<file path="src/rtl/inst_fetch_ctrl_if.sv">
// Instruction-bus handshake between the fetch controller (master) and the
// instruction memory or bus slave.
interface inst_fetch_ctrl_if;
   logic        bus_req_o;
   logic [31:0] bus_addr_o;
   logic        bus_ack_i;
   logic [31:0] bus_data_i;

   modport master (
      output bus_req_o,
      output bus_addr_o,
      input  bus_ack_i,
      input  bus_data_i
   );

   modport slave (
      input  bus_req_o,
      input  bus_addr_o,
      output bus_ack_i,
      output bus_data_i
   );
endinterface

</file>
<file path="src/rtl/inst_fetch_ctrl.sv">
// Instruction fetch responder: one bus read per PC, holds the pipeline until
// the word is ready, and turns flushes and bus timeouts into NOP_INST.
//
// state | meaning
// IDLE  | sample pc_i; launch a read or deliver NOP for a misaligned PC
// REQ   | read outstanding, result goes to IF/ID
// DONE  | word presented on inst_o, waiting for the PC stage to advance
// DRAIN | read outstanding after a flush, result is discarded
module inst_fetch_ctrl #(
   parameter logic [31:0] NOP_INST       = 32'h0000_0000,
   parameter int unsigned TIMEOUT_CYCLES = 255,
   parameter int unsigned CNT_WIDTH      = 8
) (
   input  logic                     clk,
   input  logic                     rst,
   input  logic [31:0]              pc_i,
   input  logic [5:0]               stall_i,
   input  logic                     flush_i,
   inst_fetch_ctrl_if.master        bus,
   output logic [31:0]              inst_o,
   output logic                     stallRequest_o,
   output logic                     busError_o
);

   typedef enum logic [1:0] {
      ST_IDLE  = 2'd0,
      ST_REQ   = 2'd1,
      ST_DONE  = 2'd2,
      ST_DRAIN = 2'd3
   } state_t;

   localparam logic [CNT_WIDTH-1:0] CNT_LAST = CNT_WIDTH'(TIMEOUT_CYCLES - 1);

   state_t                 state, state_nxt;
   logic                   bus_req, bus_req_nxt;
   logic [31:0]            bus_addr, bus_addr_nxt;
   logic [31:0]            inst, inst_nxt;
   logic                   bus_err, bus_err_nxt;
   logic [CNT_WIDTH-1:0]   cnt, cnt_nxt;

   logic                   launch;
   logic                   load_data;
   logic                   load_nop;
   logic                   end_read;
   logic                   timeout;
   logic                   wait_end;
   logic                   unused_stall;

   assign unused_stall = ^stall_i[5:1];
   assign wait_end     = (cnt == CNT_LAST);

   always_ff @(posedge clk) begin
      if (rst) begin
         state    <= ST_IDLE;
         bus_req  <= 1'b0;
         bus_addr <= 32'h0;
         inst     <= NOP_INST;
         bus_err  <= 1'b0;
         cnt      <= '0;
      end else begin
         state    <= state_nxt;
         bus_req  <= bus_req_nxt;
         bus_addr <= bus_addr_nxt;
         inst     <= inst_nxt;
         bus_err  <= bus_err_nxt;
         cnt      <= cnt_nxt;
      end
   end

   always_comb begin
      state_nxt = state;
      launch    = 1'b0;
      load_data = 1'b0;
      load_nop  = 1'b0;
      end_read  = 1'b0;
      timeout   = 1'b0;
      case (state)
         ST_IDLE: begin
            if (flush_i) begin
               load_nop = 1'b1;
            end else if (pc_i[1:0] == 2'b00) begin
               launch    = 1'b1;
               state_nxt = ST_REQ;
            end else begin
               load_nop  = 1'b1;
               state_nxt = ST_DONE;
            end
         end
         ST_REQ: begin
            if (bus.bus_ack_i) begin
               end_read = 1'b1;
               if (flush_i) begin
                  load_nop  = 1'b1;
                  state_nxt = ST_IDLE;
               end else begin
                  load_data = 1'b1;
                  state_nxt = ST_DONE;
               end
            end else if (wait_end) begin
               // A flush coinciding with the timeout still restarts from IDLE.
               end_read  = 1'b1;
               timeout   = 1'b1;
               load_nop  = 1'b1;
               state_nxt = flush_i ? ST_IDLE : ST_DONE;
            end else if (flush_i) begin
               state_nxt = ST_DRAIN;
            end
         end
         ST_DONE: begin
            if (flush_i) begin
               load_nop  = 1'b1;
               state_nxt = ST_IDLE;
            end else if (!stall_i[0]) begin
               state_nxt = ST_IDLE;
            end
         end
         ST_DRAIN: begin
            if (bus.bus_ack_i || wait_end) begin
               end_read  = 1'b1;
               timeout   = !bus.bus_ack_i;
               load_nop  = 1'b1;
               state_nxt = ST_IDLE;
            end
         end
         default: state_nxt = ST_IDLE;
      endcase
   end

   always_comb begin
      bus_req_nxt  = bus_req;
      bus_addr_nxt = bus_addr;
      inst_nxt     = inst;
      cnt_nxt      = cnt;
      bus_err_nxt  = timeout;
      if (launch) begin
         bus_req_nxt  = 1'b1;
         bus_addr_nxt = pc_i;
         cnt_nxt      = '0;
      end else if (end_read) begin
         bus_req_nxt  = 1'b0;
      end
      if (load_data) begin
         inst_nxt = bus.bus_data_i;
      end else if (load_nop) begin
         inst_nxt = NOP_INST;
      end
      if ((state == ST_REQ || state == ST_DRAIN) && !wait_end) begin
         cnt_nxt = cnt + CNT_WIDTH'(1);
      end
   end

   assign bus.bus_req_o  = bus_req;
   assign bus.bus_addr_o = bus_addr;
   assign inst_o         = inst;
   assign busError_o     = bus_err;
   assign stallRequest_o = (state != ST_DONE);

endmodule

</file>
<file path="src/flat_wrapper.sv">
// flat-port wrapper written by rule: the top's interface ports become plain ports
module inst_fetch_ctrl_flat 
#(
   parameter logic [31:0] NOP_INST       = 32'h0000_0000,
   parameter int unsigned TIMEOUT_CYCLES = 255,
   parameter int unsigned CNT_WIDTH      = 8
)
  (clk, rst, pc_i, stall_i, flush_i, inst_o, stallRequest_o, busError_o, bus_bus_req_o, bus_bus_addr_o, bus_bus_ack_i, bus_bus_data_i);
  inst_fetch_ctrl_if bus_i ();
  input  logic clk;
  input  logic rst;
  input  logic [31:0] pc_i;
  input  logic [5:0] stall_i;
  input  logic flush_i;
  output logic [31:0] inst_o;
  output logic stallRequest_o;
  output logic busError_o;
  output wire logic [$bits(bus_i.bus_req_o)-1:0] bus_bus_req_o;
  output wire logic [$bits(bus_i.bus_addr_o)-1:0] bus_bus_addr_o;
  input wire logic [$bits(bus_i.bus_ack_i)-1:0] bus_bus_ack_i;
  input wire logic [$bits(bus_i.bus_data_i)-1:0] bus_bus_data_i;
  assign bus_bus_req_o = bus_i.bus_req_o;
  assign bus_bus_addr_o = bus_i.bus_addr_o;
  assign bus_i.bus_ack_i = bus_bus_ack_i;
  assign bus_i.bus_data_i = bus_bus_data_i;
  inst_fetch_ctrl #(.NOP_INST(NOP_INST), .TIMEOUT_CYCLES(TIMEOUT_CYCLES), .CNT_WIDTH(CNT_WIDTH)) u_core (.clk(clk), .rst(rst), .pc_i(pc_i), .stall_i(stall_i), .flush_i(flush_i), .bus(bus_i), .inst_o(inst_o), .stallRequest_o(stallRequest_o), .busError_o(busError_o));
endmodule
</file>
<file path="config.mk">
export PLATFORM = asap7
export DESIGN_NAME = inst_fetch_ctrl_flat
export DESIGN_NICKNAME = d
export VERILOG_FILES = /design/src/rtl/inst_fetch_ctrl_if.sv /design/src/rtl/inst_fetch_ctrl.sv /design/src/flat_wrapper.sv
export SDC_FILE = /design/constraint.sdc
export NUM_CORES = 1
export LEC_CHECK = 0
export BUFFER_PORTS_ARGS = -buffer_cell BUFx4_ASAP7_75t_R
export CAP_MARGIN = 5
export CORE_MARGIN = 1
export CORE_UTILIZATION = 25
export CORNER = BC
export CTS_CLUSTER_DIAMETER = 10
export CTS_CLUSTER_SIZE = 12
export DETAILED_ROUTE_END_ITERATION = 12
export GPL_TIMING_DRIVEN = 0
export HOLD_SLACK_MARGIN = 2.0
export SYNTH_ARGS = -nofsm -noshare
export SYNTH_HDL_FRONTEND = slang
export SYNTH_SLANG_ARGS = --single-unit
</file>
<file path="constraint.sdc">
# times in ps, capacitances in fF
create_clock -name clk -period 350 [get_ports clk]
set_input_delay 35 -clock clk [delete_from_list [all_inputs] [get_ports clk]]
set_output_delay 35 -clock clk [all_outputs]
set_load 5 [all_outputs]
</file>
==> results.sh, run 1 <==
export IMPL_nNetsFinal=667
export IMPL_dpl_cell_count=688
export IMPL_die_x_um=16.7
export IMPL_slowest_delay_ps=41
export IMPL_synthSimpleGateAreaFrac_pct=22.7
export IMPL_crit_path_start_kind="register"
export IMPL_max_slew_worst_pin_slew_ps=49.0
export IMPL_drc_errors=0
export IMPL_min_period_over_period_pct=59.6
export IMPL_reg2regPathDepth=7
export IMPL_place_detailed_hpwl_mm=1.01
export IMPL_place_ws_ps=142
export IMPL_cts_tree="done"
export IMPL_synth_seq_cells=76
export IMPL_io_buffer_count=134
export IMPL_area_growth_pct=34.2
export IMPL_rows=53
export IMPL_power_leakage_nw=49.4
export IMPL_cp_cell_sequence="BUFx4f > OR4x1 > BUFx2 > OA211x2 > BUFx6f > AO21x1 > AOI21x1"
export IMPL_ant_nets=0
export IMPL_end_kind="register"
export IMPL_overflow=0
export IMPL_grt_max_degree=13
export IMPL_power_uw=697
export IMPL_clockBufferDepth=2
export IMPL_worstSetupPathType="reg2reg"
export IMPL_drv_cap=0
export IMPL_ys_types=24
export IMPL_final_util_pct=34.5
export IMPL_fmax_ghz=4.80
export IMPL_gp_congestion=0.523
export IMPL_synth_xor_area_share_pct=0
export IMPL_critPathRequiredTime_ps=386
export IMPL_startpoint="u_core.state[0]"
export IMPL_insertedDiodeCount=0
export IMPL_outcome="finished, final reports clean"
export IMPL_syn_inst=448
export IMPL_ctsHoldBuffers=0
export IMPL_dr_pass1_iters=2
export IMPL_ios=141
export IMPL_synth_compound_area_share_pct=24.0
export IMPL_worst_hold_slack_ps=6.27
export IMPL_core_area_sq_um=209
export IMPL_wl_m4_um=113
export IMPL_period_needed_ps=208
export IMPL_tns_ps=0
export IMPL_final_common_cell="BUFx4"
export IMPL_design_area_sq_um=72.1
export IMPL_critical_path_arrival_ps=244
export IMPL_drive_above_1_share_pct=43.7
export IMPL_ctsHtreeMaxLevel=3
export IMPL_p_per_area_nw_per_um2=9670
export IMPL_syn_num_nets=522
export IMPL_critical_path_endpoint="u_core.inst_o[26]"
export IMPL_final_setup_viol_count=0
export IMPL_numCtsBuffers=9
export IMPL_reg2reg_from="u_core.state[0]"
export IMPL_relSlewSlack_pct=84.7
export IMPL_wirelength_mm=1.30
export IMPL_wl_m3_um=578
export IMPL_via_count=4186
export IMPL_grt_pass1_wl_mm=2.04
export IMPL_stdcell_count=703
export IMPL_synth_adder_area_share_pct=0
export IMPL_final_cell_mix="BUFx4 (143), INVx1 (81), DFFHQNx1 (76)"
export IMPL_grt_setup_unrepaired="false"
export IMPL_drtIter0Drc=63
export IMPL_r2r_end="u_core.inst_o[26]"
export IMPL_cts_resized=0
export IMPL_grt_use_total_pct=5.73
export IMPL_placed_cell_area_sq_um=70.5
export IMPL_fin_ws_ps=142
export IMPL_dieArea_sq_um=277
export IMPL_synth_area_sq_um=53.7
export IMPL_start_util_pct=25.7
export IMPL_syn_area_per_cell_sq_um=0.120
export IMPL_m2_length_um=499
export IMPL_fillCellCount=1001
export IMPL_cp_slowest_cell="DFFHQNx1"
export IMPL_vias_per_cell=5.95
export IMPL_synth_comb_area_leader="compound AO/OA/AOI/OAI gates"
export IMPL_seq_area_frac_synth_pct=41.3
export IMPL_clk_pin_slew_worst_paths_ps=19
export IMPL_die_h_um=16.7
export IMPL_cts_sinks=76
export IMPL_final_hold_viol_count=0
export IMPL_wire_per_inst_um=1.84
export IMPL_slew_violations=0
export IMPL_rrSetupSlack_ps=142
export IMPL_ys_warnings_count=1
export IMPL_worst_clock_skew_ps=2.84
export IMPL_path_max_fanout=10
export IMPL_hold_path_class="in2reg"
export IMPL_clk_latency_ps=48
export IMPL_ir_drop_mv=2.20
export IMPL_root_buffer="BUFx4"
export IMPL_grt_pass1_vias=4193
export IMPL_postCtsSetupBuffers=0
-- area by class of cell --
cell class                      count  area (sq um)  share of cell area, %
Buffer                             34          2.83                   3.93
Clock buffer                       12          1.34                   1.86
Clock inverter                      3         0.248                  0.344
Inverter                           82          3.63                   5.04
Multi-Input combinational cell    256          25.1                   34.8
Sequential cell                    76          22.2                   30.8
Tap cell                          106          3.09                   4.29
Timing Repair Buffer              134          13.7                   19.0
-- worst max-delay path: cells and delay by family, from the launching register on --
kind,cells,cell delay [ps]
buffers and inverters,3,61
AOI/OAI and AO/OA,3,66
and+or+nand+nor,1,26
DFF,1,41
-- synth_stat cells --
master     n  area share, %
BUFx4f     1           0.22
OAI21x1    4           0.87
AO21x1    37            6.0
AND5x1     1           0.22
INVx4      1           0.16
AND4x1     4           0.76
AOI21x1   34            7.4
NOR2x1    11            1.8
AND2x2     1           0.16
AND3x1     3           0.49
NOR3x1     1           0.30
BUFx2     28            3.8
BUFx6f     4            1.1
INVx1     81            6.6
BUFx3      1           0.16
OR3x1     11            1.8
NAND2x1   67             11
OR2x2     31            5.1
DFFHQNx1  76             41
OR5x1      2           0.43
OR4x1      4           0.76
OA21x2     9            1.7
OA221x2    1           0.43
OA211x2   35            7.6
-- metal layers --
layer  track usage (%)  vias up  part of all wire [%]
M5                3.26        0                   8.1
M1                   -     1717                     -
M4                2.51      109                   8.7
M7                   0        -                     0
M3                10.5      237                    45
M2                12.0     2123                    38
M6                   0        0                     0
-- power by group --
part           total [mW]  internal (mW)  switching (mW)
logic               0.135         0.0693          0.0659
clock network       0.217         0.0964           0.121
registers           0.345          0.341         0.00363
total               0.697          0.507           0.190
-- cells by family (layout without fill, tap and decap cells) --
logic type      after synthesis  in the layout
simple gates                136            136
flops                        76             76
compound gates              120            120
buf+inv                     116            265
-- registers in the layout, indices dropped and copies added, names as in the netlist --
name / count
u_core.bus.bus_req_o: 1
u_core.busError_o: 1
u_core.cnt: 8
u_core.state: 2
u_core.inst_o: 32
u_core.bus.bus_addr_o: 32
-- worst min-delay path by stage --
stage,from,endpoint,cells past startpoint
after floorplan,bus_bus_data_i[0],u_core.inst_o[0],2
after global placement,u_core.bus.bus_addr_o[1],u_core.bus.bus_addr_o[1],2
after detailed placement,u_core.bus.bus_addr_o[0],u_core.bus.bus_addr_o[0],2
after CTS,bus_bus_data_i[15],u_core.inst_o[15],3
after global routing,bus_bus_data_i[20],u_core.inst_o[20],3
final,bus_bus_data_i[17],u_core.inst_o[17],3
(Power assumes the default switching activity.)
==> inputs of run 2 (changes only) <==
clock period = 180 ps   (was 350 ps; I/O delays follow)
==> results.sh, run 2 (same netlist as run 1, synthesis figures left out) <==
export IMPL_power_mw=1.60
export IMPL_ios=141
export IMPL_fin_ws_ps=-19.3
export IMPL_place_detailed_hpwl_mm=1.00
export IMPL_grt_use_total_pct=6.07
export IMPL_cts_tree="done"
export IMPL_grt_setup_unrepaired="true"
export IMPL_period_needed_ps=199
export IMPL_design_area_sq_um=81.3
export IMPL_min_period_over_period_pct=111
export IMPL_max_slew_worst_pin_slew_ps=49.9
export IMPL_grt_pass1_vias=4737
export IMPL_nNetsFinal=755
export IMPL_numCtsBuffers=9
export IMPL_clk_latency_ps=49
export IMPL_ir_drop_mv=6.85
export IMPL_fmax_ghz=5.02
export IMPL_root_buffer="BUFx4"
export IMPL_worstSetupPathType="reg2reg"
export IMPL_final_hold_viol_count=0
export IMPL_drv_cap=0
export IMPL_tns_ps=-553
export IMPL_violations="negative setup slack"
export IMPL_relSlewSlack_pct=84.4
export IMPL_grt_pass1_wl_mm=2.18
export IMPL_ant_nets=0
export IMPL_placed_cell_area_sq_um=70.6
export IMPL_outcome="finished, violations left"
export IMPL_cts_sinks=76
export IMPL_dieArea_sq_um=277
export IMPL_drtIter0Drc=69
export IMPL_clk_pin_slew_worst_paths_ps=21
export IMPL_area_growth_pct=51.5
export IMPL_p_per_area_nw_per_um2=19700
export IMPL_drive_above_1_share_pct=51.9
export IMPL_worst_clock_skew_ps=3.28
export IMPL_dr_pass1_iters=3
export IMPL_core_area_sq_um=209
export IMPL_crit_path_start_kind="register"
export IMPL_wirelength_mm=1.37
export IMPL_drc_errors=0
export IMPL_vias_per_cell=5.79
export IMPL_die_x_um=16.7
export IMPL_final_common_cell="BUFx4"
export IMPL_gp_congestion=0.537
export IMPL_final_util_pct=39.0
export IMPL_path_max_fanout=8
export IMPL_start_util_pct=25.7
export IMPL_ctsHtreeMaxLevel=3
export IMPL_io_buffer_count=134
export IMPL_via_count=4589
export IMPL_rows=53
export IMPL_rrSetupSlack_ps=-19
export IMPL_final_cell_mix="BUFx4 (142), BUFx2 (85), INVx1 (80)"
export IMPL_end_kind="register"
export IMPL_grt_max_degree=16
export IMPL_final_setup_viol_count=58
export IMPL_clockBufferDepth=2
export IMPL_critical_path_arrival_ps=236
export IMPL_critPathRequiredTime_ps=217
export IMPL_slew_violations=0
export IMPL_insertedDiodeCount=0
export IMPL_die_h_um=16.7
export IMPL_overflow=0
export IMPL_wire_per_inst_um=1.73
export IMPL_hold_path_class="in2reg"
export IMPL_power_leakage_nw=58.7
run 2: changes by cell type in the layout (fill, tap and decap cells not counted), sizes merged:
cell and delta:
BUF +88, CKINVDC +2, INV -1
run 2: routing by layer:
| layer | GRT usage (%) | wire length, um | up-vias |
|---|---|---|---|
| M5 | 2.87 | 91 | 0 |
| M2 | 12.7 | 538 | 2363 |
| M6 | 0 | 0 | 0 |
| M1 | - | - | 1894 |
| M7 | 0 | 0 | - |
| M4 | 2.34 | 104 | 102 |
| M3 | 11.8 | 635 | 230 |
run 2: final cells by class:
class / count / area, sq um
fillers: 1020 / 127
multi-input cells: 256 / 25.2
flip-flops and latches: 76 / 22.2
repair buffers: 224 / 21.0
inverters: 82 / 3.66
plain buffers: 32 / 3.28
well taps: 106 / 3.09
clock buffers: 12 / 2.03
clock inverters: 4 / 0.904
run 2: worst max-delay path, cell delays in order, from the launching register on:
cell and delay, ps:
DFFHQNx1 41, BUFx6f 15, INVx5 5, OR5x1 32, OA211x2 43, BUFx6f 21
AO21x1 18, AOI21x1 9
run 2: power breakdown:
part	switching, mW	internal, mW
combinational	0.143	0.181
clock	0.280	0.327
sequential	0.00700	0.661
total	0.430	1.17
run 2: stage by stage:
stage / hold WS, ps / worst slack [ps] / cells
finish: 4.14 / -19.3 / 792
global route: 2.52 / -25.4 / 792
CTS: 2.48 / -26.5 / 789
detailed placement: 41.5 / -26.8 / 688
global placement: 41.2 / -25.6 / 688
floorplan: 22.7 / -12.4 / 448
run 2: final timing paths:
path | start | to | cells past startpoint
max | u_core.state[1] | u_core.inst_o[23] | 7
max reg2reg | u_core.state[1] | u_core.inst_o[23] | 7
min | bus_bus_ack_i | u_core.busError_o | 4
min reg2reg | u_core.bus.bus_addr_o[1] | u_core.bus.bus_addr_o[1] | 2
run 2: what timing repair did:
item / 4_1_cts / 5_1_grt
pin swaps: 9 / 8
hold buffers: 68 / 0
hold endpoints to repair: 38 / 0
cloned: 5 / 1
setup buffers: 12 / 5
gates resized for setup: 31 / 13
setup endpoints to repair: 63 / 74
